--- config.mk ---
export PLATFORM = ihp-sg13g2
export DESIGN_NAME = descriptor_writeback
export DESIGN_NICKNAME = d
export VERILOG_FILES = /design/src/rtl/descriptor_writeback.sv
export SDC_FILE = /design/constraint.sdc
export NUM_CORES = 1
export LEC_CHECK = 0
export ABC_AREA = 1
export BUFFER_PORTS_ARGS = -buffer_cell sg13g2_buf_2
export CORE_MARGIN = 20
export CORE_UTILIZATION = 50
export CTS_BUF_LIST = sg13g2_buf_16
export CTS_CLUSTER_DIAMETER = 200
export DETAILED_ROUTE_END_ITERATION = 8
export HOLD_SLACK_MARGIN = 0.05
export PLACE_DENSITY = 0.81
export SLEW_MARGIN = 15
export SYNTH_ARGS = -nofsm -noshare
export SYNTH_HDL_FRONTEND = slang
export SYNTH_SLANG_ARGS = --single-unit
export TNS_END_PERCENT = 1
--- constraint.sdc ---
create_clock -name clk -period 1.35 [get_ports clk]
set_input_delay 0.27 -clock clk [delete_from_list [all_inputs] [get_ports clk]]
set_output_delay 0.27 -clock clk [all_outputs]
set_load 0.01 [all_outputs]
--- src/rtl/descriptor_writeback.sv ---
// Commits a 3-word descriptor to word-addressed RAM as consecutive writes at
// base, base+STEP, base+2*STEP, with RAM-side stall and a one-cycle done pulse.
module descriptor_writeback #(
  parameter int unsigned ADDR_WIDTH = 64,
  parameter int unsigned WORD_WIDTH = 32,
  parameter int unsigned ADDR_STEP  = 4
) (
  input  logic                    clk,
  input  logic                    reset,
  input  logic                    start,
  input  logic [ADDR_WIDTH-1:0]   address,
  input  logic [3*WORD_WIDTH-1:0] descriptor,
  input  logic                    ram_ready,
  output logic                    ram_write_enable,
  output logic [ADDR_WIDTH-1:0]   ram_address,
  output logic [WORD_WIDTH-1:0]   ram_data,
  output logic                    write_busy,
  output logic                    write_done
);

  typedef enum logic [4:0] {
    S_IDLE = 5'b00001,
    S_FST  = 5'b00010,
    S_SND  = 5'b00100,
    S_TRD  = 5'b01000,
    S_DONE = 5'b10000
  } state_t;

  state_t                  r_state;
  state_t                  w_next;
  logic [ADDR_WIDTH-1:0]   r_base;
  logic [3*WORD_WIDTH-1:0] r_desc;

  always_ff @(posedge clk) begin
    if (reset) begin
      r_state <= S_IDLE;
      r_base  <= '0;
      r_desc  <= '0;
    end else begin
      r_state <= w_next;
      if (r_state == S_IDLE && start) begin
        r_base <= address;
        r_desc <= descriptor;
      end
    end
  end

  // Any non-one-hot encoding falls through to IDLE.
  always_comb begin
    w_next = S_IDLE;
    case (r_state)
      S_IDLE: w_next = start ? S_FST : S_IDLE;
      S_FST:  w_next = ram_ready ? S_SND : S_FST;
      S_SND:  w_next = ram_ready ? S_TRD : S_SND;
      S_TRD:  w_next = ram_ready ? S_DONE : S_TRD;
      S_DONE: w_next = S_IDLE;
      default: w_next = S_IDLE;
    endcase
  end

  // Outputs decode only from registered state, so a stall holds them stable.
  always_comb begin
    ram_write_enable = 1'b0;
    ram_address      = '0;
    ram_data         = '0;
    write_busy       = 1'b0;
    write_done       = 1'b0;
    case (r_state)
      S_FST: begin
        ram_write_enable = 1'b1;
        ram_address      = r_base;
        ram_data         = r_desc[WORD_WIDTH-1:0];
        write_busy       = 1'b1;
      end
      S_SND: begin
        ram_write_enable = 1'b1;
        ram_address      = r_base + ADDR_WIDTH'(ADDR_STEP);
        ram_data         = r_desc[2*WORD_WIDTH-1:WORD_WIDTH];
        write_busy       = 1'b1;
      end
      S_TRD: begin
        ram_write_enable = 1'b1;
        ram_address      = r_base + ADDR_WIDTH'(2 * ADDR_STEP);
        ram_data         = r_desc[3*WORD_WIDTH-1:2*WORD_WIDTH];
        write_busy       = 1'b1;
      end
      S_DONE: begin
        write_busy = 1'b1;
        write_done = 1'b1;
      end
      default: ;
    endcase
  end

endmodule

==> After elaboration in Yosys (flattened, before gate mapping) <==
Index checks and enable logic that the tools add are counted.
{ "classes": {"addsub": 2, "eq_ne": 5, "mux": 10, "n_reduce_logical": 3} }
{ "op_table": {"columns": ["cell", "n"], "rows": [
  ["$pmux W64 S3", 1],
  ["$pmux W32 S3", 1],
  ["$add A64 B3 Y64 const B", 1],
  ["$add A64 B4 Y64 const B", 1],
  ["$pmux W5 S4", 1],
  ["$eq A5 B1 Y1 const B", 1],
  ["$eq A5 B2 Y1 const B", 1],
  ["$eq A5 B3 Y1 const B", 1],
  ["$eq A5 B4 Y1 const B", 1],
  ["$eq A5 B5 Y1 const B", 1],
  ["$mux W5", 1],
  ["$mux W4", 1],
  ["$reduce_or A4 Y1", 1],
  ["$mux W1", 3],
  ["$mux W3", 1],
  ["$reduce_or A3 Y1", 1],
  ["$mux W2", 1],
  ["$logic_and A1 B1 Y1", 1]
]} }
{ "word_totals": {"regBits": 165, "in_bits": 164, "out_inout_bits": 99, "elab_cells": 23} }

==> Depth between registers and ports, before layout <==
Gate-level depths: netlist of run 1.
{ "logic_depth": {"word_depth": 3, "ltp_mapped": 12, "ltp_nobuf": 12} }

==> Least setup slack after synthesis of run 1 <==
Ideal clock, no wire load.
{ "synth_path": {"path_type": "flip-flop to output port", "start": "reg r_base[12]", "end": "out ram_address[51]", "arrival_time_ns": 1.125, "required_ns": 1.080, "slack_ns": -0.045, "stages_incl_launch_ff": 13, "n_path_buf": 2, "path_cell_list": "dfrbpq_1 -> buf_8 -> nand2_2 -> nor2_2 -> nand3_1 -> buf_4 -> nor3_2 -> nand3_1 -> nor2b_2 -> nand2_1 -> nand2_1 -> nand3_1 -> nand2_1"} }
{ "synth_between": {"elab_chain_len": 2, "word_cells_on_any_way": 3, "cone_classes": "add/sub (2); mux (1)"} }
{ "synth_lines": {"columns": ["item", "line", "rtl"], "rows": [
  ["start, declared", "31", "logic [ADDR_WIDTH-1:0] r_base;"],
  ["start signal, assigned", "42", "r_base <= address;"],
  ["$add A64 B4 Y64 or $add A64 B3 Y64 (tied branches)", "83, 77", null],
  ["$pmux W64 S3 *", "68", "case (r_state)"],
  ["end, declared", "15", "output logic [ADDR_WIDTH-1:0] ram_address,"]
]} }
Mark *: on every way between the ends. The rest lies on a longest branch, timed or not.

==> Worst setup path in the final report of run 1 <==
{ "layout_path": {"start": "reg r_base[4]", "end": "out ram_address[24]"} }
The elaborated chain is that of the path after synthesis.

==> impl_metrics.yaml, run 1 <==
pwr:
  power.total_mw: 16.64
  power_density_nw_per_um2: 620.2
  vdd_drop_max_mv: 14.51
  total_leakage_power_nw: 672.2
drt:
  wl_mm: 56.64
  vias: 12370
  drtIter0Drc: 996
  drc: 0
  antenna_left: 0
  wire_per_inst_um: 26.62
  dr.pass1.iters: 4
  via_per_inst: 5.812
clock_tree:
  clk_latency_ps: 290
  htree_levels: 5
  postCtsHoldBufs: 0
  cts_tree: "built"
  clk_path_buf_depth: 3
  path_clk_slew_ps: 20
  cts_buffers: 49
  cts.sink_count: 165
  root_buffer: "buf_16"
die:
  die_w_um: 227.3
  start_util_pct: 51.77
  die-area_um2: 51660
  fp-row-count: 48
  ios: 263
  nWellTaps: 0
  dieHeight_um: 227.3
  core_area_um2: 33880
synth:
  synth-main-ff-cell: "dfrbpq_1"
  ys_seq_elements: 165
  avgSynthCellArea_um2: 13.43
  synthCells: 1306
  synth_cell_types: 30
  ys_seq_area_share_pct: 46.09
  synth.yosys.warnings: 1
  netlist_area_um2: 17540
critical_path:
  critPathRequiredTime_ps: 1080
  end_kind: "primary output"
  cp.arrival_ps: 1780
  path_max_fanout: 5
  path_class: "register to primary output"
  r2r_end: "r_base[2]"
  reg2reg_slack_ps: -120
  crit_start: "r_base[4]"
  start_kind: "register"
  reg2reg_from: "r_state[2]"
  rr_worst_depth: 11
  crit_path_end: "ram_address[24]"
global_route:
  grt_pass1_vias: 11840
  grt_overflow: 0
  gr-usage-all-layers_pct: 14.17
  busiest_layer: "Metal2"
  grt_antenna_before_repair: 0
  metal2_usage_pct: 36.92
  use_metal3_pct: 20.31
  grt_pass1_wl_mm: 83.58
  grtUsagemetal4_pct: 1.495
  grt_max_degree: 17
finish:
  synthToLayoutAreaGrowth_pct: 52.92
  antenna_cells: 0
  mostFrequentLayoutCell: "buf_2"
  final_cell_mix: "328 x buf_2, 300 x buf_1, 225 x o21ai_1"
  drive_gt1_share_pct: 25.70
  nFillCells: 1348
  fin_nets: 2289
timing:
  finalHoldViolCount: 0
  hold_slack_ps: 153.4
  drv_fanout: 1
  min_period_ps: 2053
  rsz0062_at_grt: "true"
  clock.fmax_mhz: 487.0
  fin_worst_skew_ps: 11.94
  report.final.slew_viol_count: 0
  relSlewSlack_pct: 90.67
  tightest_slew_ps: 234.0
  final-setup-viol-count: 167
  worst_slack_ps: -703.4
  period_share_pct: 152.1
min_path:
  hold_class: "primary input to register"
  whs_path_depth: 2
  hold_start: "start"
placed_design:
  place_congestion: 0.6076
  numPortBuffers: 262
  hpwl_mm: 42.02
  dp_slack_ps: -323.3
status:
  status: "complete, but fails checks"
  violations: "fanout limit, setup timing"
run:
  drv_cap: 0
flip-flops by register name, summed over array words and instances, names as in the netlist:
signal / count
r_base: 64
r_desc: 96
r_state: 5
report_power, final:
part	switching (mW)	internal [mW]	total (mW)
clock network	2.01	5.26	7.28
logic	1.13	0.697	1.82
registers	0.203	7.33	7.54
synth_stat cells, types with 8 or more instances:
| master | count | share of area, % |
|---|---|---|
| o21ai_1 | 225 | 12 |
| inv_1 | 201 | 6.2 |
| a21oi_1 | 195 | 10 |
| dfrbpq_1 | 165 | 46 |
| nand2_1 | 145 | 6.0 |
| buf_1 | 67 | 2.8 |
| nand3_1 | 65 | 3.4 |
| nor2_1 | 62 | 2.6 |
| nor3_1 | 44 | 2.3 |
| a22oi_1 | 30 | 1.9 |
| buf_2 | 11 | 0.57 |
| nand2_2 | 11 | 0.68 |
| nand4_1 | 11 | 0.68 |
| nor2_2 | 9 | 0.56 |
| nor3_2 | 9 | 0.84 |
| nor4_1 | 9 | 0.56 |
| nand2b_1 | 8 | 0.41 |
critical path: stages, from the launching register on:
cell and delay, ps:
dfrbpq_2 180, nand2_2 60, nor2_2 100, buf_1 100, nand3_1 100, buf_4 120
buf_1 90, buf_8 90, nor3_2 90, nand3_1 150, buf_2 130, inv_2 40
nand3_1 60, o21ai_1 70, buf_2 120
area by class of cell:
| cell class | instances | area, µm² | share of cell area [%] |
|---|---|---|---|
| sequential | 165 | 8092 | 30.17 |
| multi-input combinational | 852 | 7972 | 29.72 |
| timing repair buffer | 685 | 6162 | 22.97 |
| clock buffer | 49 | 2223 | 8.287 |
| tie | 165 | 1198 | 4.465 |
| inverter | 207 | 1149 | 4.282 |
| clock inverter | 5 | 27.22 | 0.1015 |
routing by layer:
layer	vias to the layer above	share of wire, %	routed length, µm
Metal1	5982	-	-
Metal2	5619	51	28630
Metal3	754	40	22900
Metal4	12	9.0	5078
Metal5	-	0.071	40
worst min-delay path by stage:
stage	to	slack, ps
finish	r_state[0]	150
global route	r_state[0]	140
CTS	r_state[0]	130
detailed placement	r_desc[67]	280
global placement	r_desc[10]	280
floorplan	r_desc[10]	270
kinds of logic (layout without fill, tap and decap cells):
logic type / count (synthesis) / in the layout / synth area share, %
compound gates: 455 / 455 / 23.95
simple gates: 392 / 392 / 19.32
buf+inv: 288 / 946 / 10.18
flops: 165 / 165 / 46.09
xor+xnor: 5 / 5 / 0.4138
other cells: 1 / 165 / 0.04138
what timing repair did:
| item | 4_1_cts | 5_1_grt |
|---|---|---|
| setup buffers | 32 | 7 |
| hold endpoints to repair | 0 | 0 |
| gates resized for setup | 81 | 38 |
| setup endpoints to repair | 227 | 248 |
| pin swaps | 20 | 16 |
through the flow:
| stage | util [%] | TNS [ps] | instances | cell area, µm² |
|---|---|---|---|---|
| after global routing | 79.17 | -65800 | 2128 | 26820 |
| after global placement | 70.15 | -10940 | 2035 | 23770 |
| after floorplan | - | -190.2 | 1470 | 18730 |
| after detailed placement | 70.17 | -16100 | 2036 | 23770 |
| after CTS | 78.60 | -40560 | 2122 | 26630 |
| final | 79.17 | -44840 | 2128 | 26820 |
No activity file was read; power rests on OpenSTA's default activity.
==> run 2: changes to the inputs <==
--- a/config.mk
+++ b/config.mk
@@ -9,7 +9,7 @@
 export BUFFER_PORTS_ARGS = -buffer_cell sg13g2_buf_2
 export CORE_MARGIN = 20
 export CORE_UTILIZATION = 50
-export CTS_BUF_LIST = sg13g2_buf_16
+export CTS_BUF_LIST = sg13g2_buf_2 sg13g2_buf_4 sg13g2_buf_8
 export CTS_CLUSTER_DIAMETER = 200
 export DETAILED_ROUTE_END_ITERATION = 8
 export HOLD_SLACK_MARGIN = 0.05
==> run 2 against run 1 <==
Effect of this change:
- the run still ends with fanout limit, setup timing unresolved
- first-iteration DRC count is 20% lower
- flip-flop and latch count stayed put
- power is 19% lower
- clock skew is 1.0 ps lower
- critical path type unchanged
- highest routed layer unchanged
==> impl_metrics.yaml, run 2 (synthesis results as in run 1) <==
status:
  status: "complete, but fails checks"
  violations: "fanout limit, setup timing"
critical_path:
  critPathRequiredTime_ps: 1080
  start_kind: "register"
  path_class: "register to primary output"
  path_max_fanout: 5
  path_common_cell: "buf_1"
  end_kind: "primary output"
  cp.arrival_ps: 1750
  crit_path_top_delay_cell: "dfrbpq_2"
  worstPathCellList: "nand2_2, nor2_2, buf_1, nand2_1, nor4_2, buf_2, buf_1, nand2_1, buf_1, a21oi_1, buf_2"
  cpPeakStageDelay_ps: 190
finish:
  largest_reg_flops: 96
  fin_nets: 2275
  antenna_cells: 0
  final_cell_mix: "332 x buf_2, 287 x buf_1, 225 x o21ai_1"
  design_area_um2: 25540
  top_regs: "r_desc (96), r_base (64), r_state (5)"
  seq_area_um2: 8089
  nFillCells: 1523
  mostFrequentLayoutCell: "buf_2"
  layout.cells.non_filler: 2114
  drive_gt1_share_pct: 25.17
  regMostFlops: "r_desc"
  multi_input_area_um2: 7933
  synthToLayoutAreaGrowth_pct: 45.60
pwr:
  power.total_mw: 13.49
  vdd_drop_max_mv: 8.317
  p_int_mw: 10.68
  clockPowerShare_pct: 31.1
  p_sw_mw: 2.803
  p_seq_share_pct: 55.7
  total_leakage_power_nw: 698.4
  switching_share_pct: 20.78
  power_density_nw_per_um2: 528.1
  p_comb_share_pct: 13.2
clock_tree:
  postCtsHoldBufs: 0
  clk_latency_ps: 310
  root_buffer: "buf_8"
  cts.sink_count: 165
  htree_levels: 5
  cts_tree: "built"
  clk_path_buf_depth: 3
  cts_buffers: 49
  path_clk_slew_ps: 30
die:
  start_util_pct: 51.77
  dieHeight_um: 227.3
  ios: 263
  core_area_um2: 33880
  fp-row-count: 48
  die_w_um: 227.3
  nWellTaps: 0
  die-area_um2: 51660
drt:
  drtIter0Drc: 800
  wl_mm: 52.55
  vias: 11930
  drc: 0
  wire_per_inst_um: 24.86
  antenna_left: 0
  via_per_inst: 5.643
  dr.pass1.iters: 5
timing:
  rsz0062_at_grt: "true"
  finalHoldViolCount: 0
  drv_fanout: 1
  final-setup-viol-count: 151
  period_share_pct: 149.5
  min_period_ps: 2018
  clock.fmax_mhz: 495.6
  relSlewSlack_pct: 90.66
  report.final.slew_viol_count: 0
  worst_slack_ps: -667.8
  fin_worst_skew_ps: 10.94
  tightest_slew_ps: 234.2
global_route:
  grt_pass1_vias: 11640
  grt_overflow: 0
  grt_antenna_before_repair: 0
  grt_pass1_wl_mm: 78.48
  grt_max_degree: 17
  gr-usage-all-layers_pct: 13.14
run:
  drv_cap: 0
placed_design:
  dpl_cell_area_um2: 23770
  hpwl_mm: 42.02
  place_congestion: 0.6076
  numPortBuffers: 262
  dp_slack_ps: -323.3
  placed_cells: 2036
min_path:
  hold_class: "primary input to register"
==> run 2: cell types whose count changed in the layout (fill, tap and decap cells not counted), moves of 2 or more <==
cell	change
buf_2	+4
inv_1	+4
nand2_2	-5
inv_2	-4
nand2_1	+5
dfrbpq_2	-2
nor3_1	+2
dfrbpq_1	+2
buf_8	+45
buf_1	-13
nor3_2	-2
a21oi_1	+2
a21oi_2	-2
buf_16	-49
==> run 2: final timing paths <==
path / cells after the start / start / slack [ps] / to
worst max register to register: 11 / r_state[2] / -80 / r_base[2]
worst min register to register: 2 / r_desc[67] / 290 / r_desc[67]
worst min-delay path: 2 / start / 130 / r_state[0]
worst max-delay path: 11 / r_base[3] / -670 / ram_address[22]
==> run 2: through the flow <==
stage | TNS, ps | hold WS [ps] | utilization (%)
global route | -65630 | 100.6 | 75.38
finish | -44030 | 125.2 | 75.38
CTS | -50960 | 113.3 | 74.34
global placement | -10940 | 275.1 | 70.15
floorplan | -190.2 | 266.1 | -
detailed placement | -16100 | 279.1 | 70.17
==> run 2: timing repair <==
action,in CTS,in global routing
setup buffers,18,6
pin swaps,9,15
endpoints found under the setup margin,206,262
gates resized for setup,16,83
==> run 2: cell type report <==
type | instances | area share (%)
Sequential cell | 165 | 31.67
Multi-Input combinational cell | 852 | 31.06
Timing Repair Buffer | 671 | 23.47
Tie cell | 165 | 4.689
Clock buffer | 49 | 4.526
Inverter | 207 | 4.469
Clock inverter | 5 | 0.1066
==> run 2: power groups by stage <==
stage | logic [mW] | registers [mW] | clock network (mW)
floorplan | 0.838 | 7.52 | 0
global route | 1.97 | 7.54 | 4.42
global placement | 1.60 | 7.53 | 0
CTS | 1.70 | 7.50 | 4.20
finish | 1.78 | 7.51 | 4.20
detailed placement | 1.67 | 7.55 | 0
==> run 2: routing by layer <==
layer / track usage, % / routed length (µm) / vias up / share of wire, %
Metal3: 20.02 / 22240 / 615 / 42
Metal1: - / - / 5955 / -
Metal4: 0.9224 / 4016 / 5 / 7.6
Metal2: 33.18 / 26280 / 5354 / 50
Metal5: 0 / 5 / - / 0.0095
==> run 2: worst max-delay path: cells and delay by family, from the launching register on <==
kind	cells	cell delay [ps]
buf+inv	5	560
compound gates	1	120
simple gates	5	580
flops	1	190
==> run 3: changes to the inputs <==
--- a/config.mk
+++ b/config.mk
@@ -5,7 +5,6 @@
 export SDC_FILE = /design/constraint.sdc
 export NUM_CORES = 1
 export LEC_CHECK = 0
-export ABC_AREA = 1
 export BUFFER_PORTS_ARGS = -buffer_cell sg13g2_buf_2
 export CORE_MARGIN = 20
 export CORE_UTILIZATION = 50
==> run 3 against run 2 <==
Effect of this change:
- the run still ends with fanout limit, setup timing unresolved
- flip-flop and latch count did not move
- global-route usage fell by 1.1 points
- worst hold slack improved by 4.9 ps
- final area fell by 3.7%
- power fell by 7.6%
- area after synthesis fell by 0.23%
- register-to-register slack improved by 160 ps
- final cell count fell by 9.2%
- count of clock-buffer cells in the layout did not move
- via count fell by 8.9%
- die area fell by 0.19%
- critical path type unchanged
- critical endpoint is now ram_address[54]
==> impl_metrics.yaml, run 3 <==
min_path:
  hold_start: "descriptor[54]"
  hold_class: "primary input to register"
drt:
  wl_metal2_mm: 24.65
  vias: 10870
  wire_per_inst_um: 24.98
  drtIter0Drc: 605
  via_per_inst: 5.661
  dr.pass1.iters: 5
  wl_metal3_mm: 20.17
  route.metal4.wl_mm: 3.096
  wl_mm: 47.96
  antenna_left: 0
  drc: 0
clock_tree:
  cts.sink_count: 165
  root_buffer: "buf_8"
  postCtsHoldBufs: 0
  cts_buffers: 49
  clk_path_buf_depth: 3
  htree_levels: 5
  cts_tree: "built"
  path_clk_slew_ps: 30
  clk_latency_ps: 310
timing:
  min_period_ps: 2010
  rsz0062_at_grt: "true"
  relSlewSlack_pct: 91.10
  fin_worst_skew_ps: 14.73
  worst_slack_ps: -659.6
  finalHoldViolCount: 0
  final-setup-viol-count: 98
  report.final.slew_viol_count: 0
  drv_fanout: 1
  period_share_pct: 148.9
  tightest_slew_ps: 223.1
  tns_ps: -42800
  hold_slack_ps: 130.1
  clock.fmax_mhz: 497.6
finish:
  synthToLayoutAreaGrowth_pct: 40.59
  top_regs: "r_desc (96), r_base (64), r_state (5)"
  antenna_cells: 0
  fin_nets: 2081
  final_cell_mix: "356 x nand2_1, 323 x buf_2, 197 x a21oi_1"
  regMostFlops: "r_desc"
  mostFrequentLayoutCell: "nand2_1"
  nFillCells: 1585
  layout.cells.non_filler: 1920
  seq_area_um2: 8087
  largest_reg_flops: 96
  design_area_um2: 24600
  drive_gt1_share_pct: 25.78
  multi_input_area_um2: 8246
die:
  core_area_um2: 33880
  fp-row-count: 48
  start_util_pct: 51.65
  dieHeight_um: 227.1
  die-area_um2: 51570
  nWellTaps: 0
  ios: 263
  die_w_um: 227.1
global_route:
  grt_pass1_wl_mm: 72.30
  grt_pass1_vias: 10650
  grt_antenna_before_repair: 0
  gr-usage-all-layers_pct: 12.05
  grt_max_degree: 17
  grt_overflow: 0
placed_design:
  placed_cells: 1850
  numPortBuffers: 262
  place_congestion: 0.5880
  dpl_cell_area_um2: 22760
  hpwl_mm: 38.84
synth:
  synth_top_area_share_pct: 46.19
  synthCells: 1267
  synth.yosys.warnings: 1
  synth.area.top_cells: "dfrbpq_1 46%, nand2_1 15%, a21oi_1 11%"
  avgSynthCellArea_um2: 13.81
  synth_top_cell_by_area: "dfrbpq_1"
  post-synth-top-count-cell: "nand2_1"
  ys_seq_elements: 165
  synth-main-ff-cell: "dfrbpq_1"
  synth_cell_types: 32
  netlist_area_um2: 17500
  synthTopCellsByCount: "361 x nand2_1, 213 x a21oi_1, 165 x dfrbpq_1"
  ys_seq_area_share_pct: 46.19
status:
  status: "complete, but fails checks"
  violations: "fanout limit, setup timing"
pwr:
  power_density_nw_per_um2: 506.5
  p_sw_mw: 2.281
  p_seq_share_pct: 57.0
  power.total_mw: 12.46
  clockPowerShare_pct: 33.6
  total_leakage_power_nw: 749.5
  p_comb_share_pct: 9.4
  switching_share_pct: 18.30
  p_int_mw: 10.18
  vdd_drop_max_mv: 21.31
run:
  drv_cap: 0
critical_path:
  critPathRequiredTime_ps: 1080
  path_max_fanout: 4
  reg2reg_from: "r_state[2]"
  path_class: "register to primary output"
  start_kind: "register"
  end_kind: "primary output"
  crit_start: "r_base[5]"
  cp.arrival_ps: 1740
-- run 3: changes by cell type after synthesis, sizes merged, moves of 15 or more --
cell and change:
and4 +20, nand3 -22, a21oi +18, nor3 -36
nor2 -35, nand2 +205, o21ai -145, and2 +20
inv -158, buf +54, nand4 +15
-- run 3: stage by stage --
stage,utilization (%),worst slack [ps]
global route,72.62,-742.8
global placement,67.17,-389.8
detailed placement,67.17,-419.9
finish,72.62,-659.6
floorplan,-,-183.9
CTS,71.52,-656.8
-- run 3: worst paths after layout --
| check | slack, ps | depth (start not counted) | to |
|---|---|---|---|
| max | -660 | 11 | ram_address[54] |
| min | 130 | 3 | r_desc[54] |
| max reg2reg | 80 | 9 | r_desc[28] |
| min reg2reg | 290 | 2 | r_desc[39] |
-- run 3: power by group through the flow --
stage	clock, mW	sequential, mW	combinational [mW]
after floorplan	0	7.14	0.557
after global placement	0	7.14	1.07
after detailed placement	0	7.15	1.10
after CTS	4.20	7.10	1.12
after global routing	4.42	7.12	1.30
final	4.19	7.10	1.17
-- run 3: critical path, cell delays in order (launching register included) --
cell	delay, ps
dfrbpq_1	180
and4_1	180
buf_2	100
and2_1	100
nand4_1	120
buf_2	130
buf_2	80
nor3_2	110
buf_2	140
a21oi_1	60
or2_1	120
buf_2	100
-- run 3: final cells by class --
type / count / share of cell area, %
tie: 165 / 4.867
clock inverter: 5 / 0.1106
sequential: 165 / 32.87
timing repair buffer: 570 / 22.85
inverter: 49 / 1.084
clock buffer: 49 / 4.698
multi-input combinational: 917 / 33.52
-- run 3: timing repair --
item | 4_1_cts | 5_1_grt
gates resized for setup | 54 | 52
setup buffers | 4 | 12
setup endpoints to repair | 132 | 255
endpoints found under the hold margin | 0 | 0
pin swaps | 38 | 32
-- run 3: kinds of logic after synthesis --
| logic type | share of synthesized area [%] |
|---|---|
| AO/OA/AOI/OAI | 18.32 |
| multiplexers | 0.4148 |
| XOR/XNOR | 0.2489 |
| AND/OR/NAND/NOR | 27.05 |
| flip-flops | 46.19 |
| other | 0.04148 |
| buffers and inverters | 7.725 |
-- run 3: per-layer routing --
| layer | track usage (%) | part of all wire, % | up-vias |
|---|---|---|---|
| Metal5 | 0 | 0.11 | - |
| Metal4 | 0.8906 | 6.5 | 14 |
| Metal3 | 18.13 | 42 | 471 |
| Metal2 | 30.68 | 51 | 4839 |
| Metal1 | - | - | 5546 |
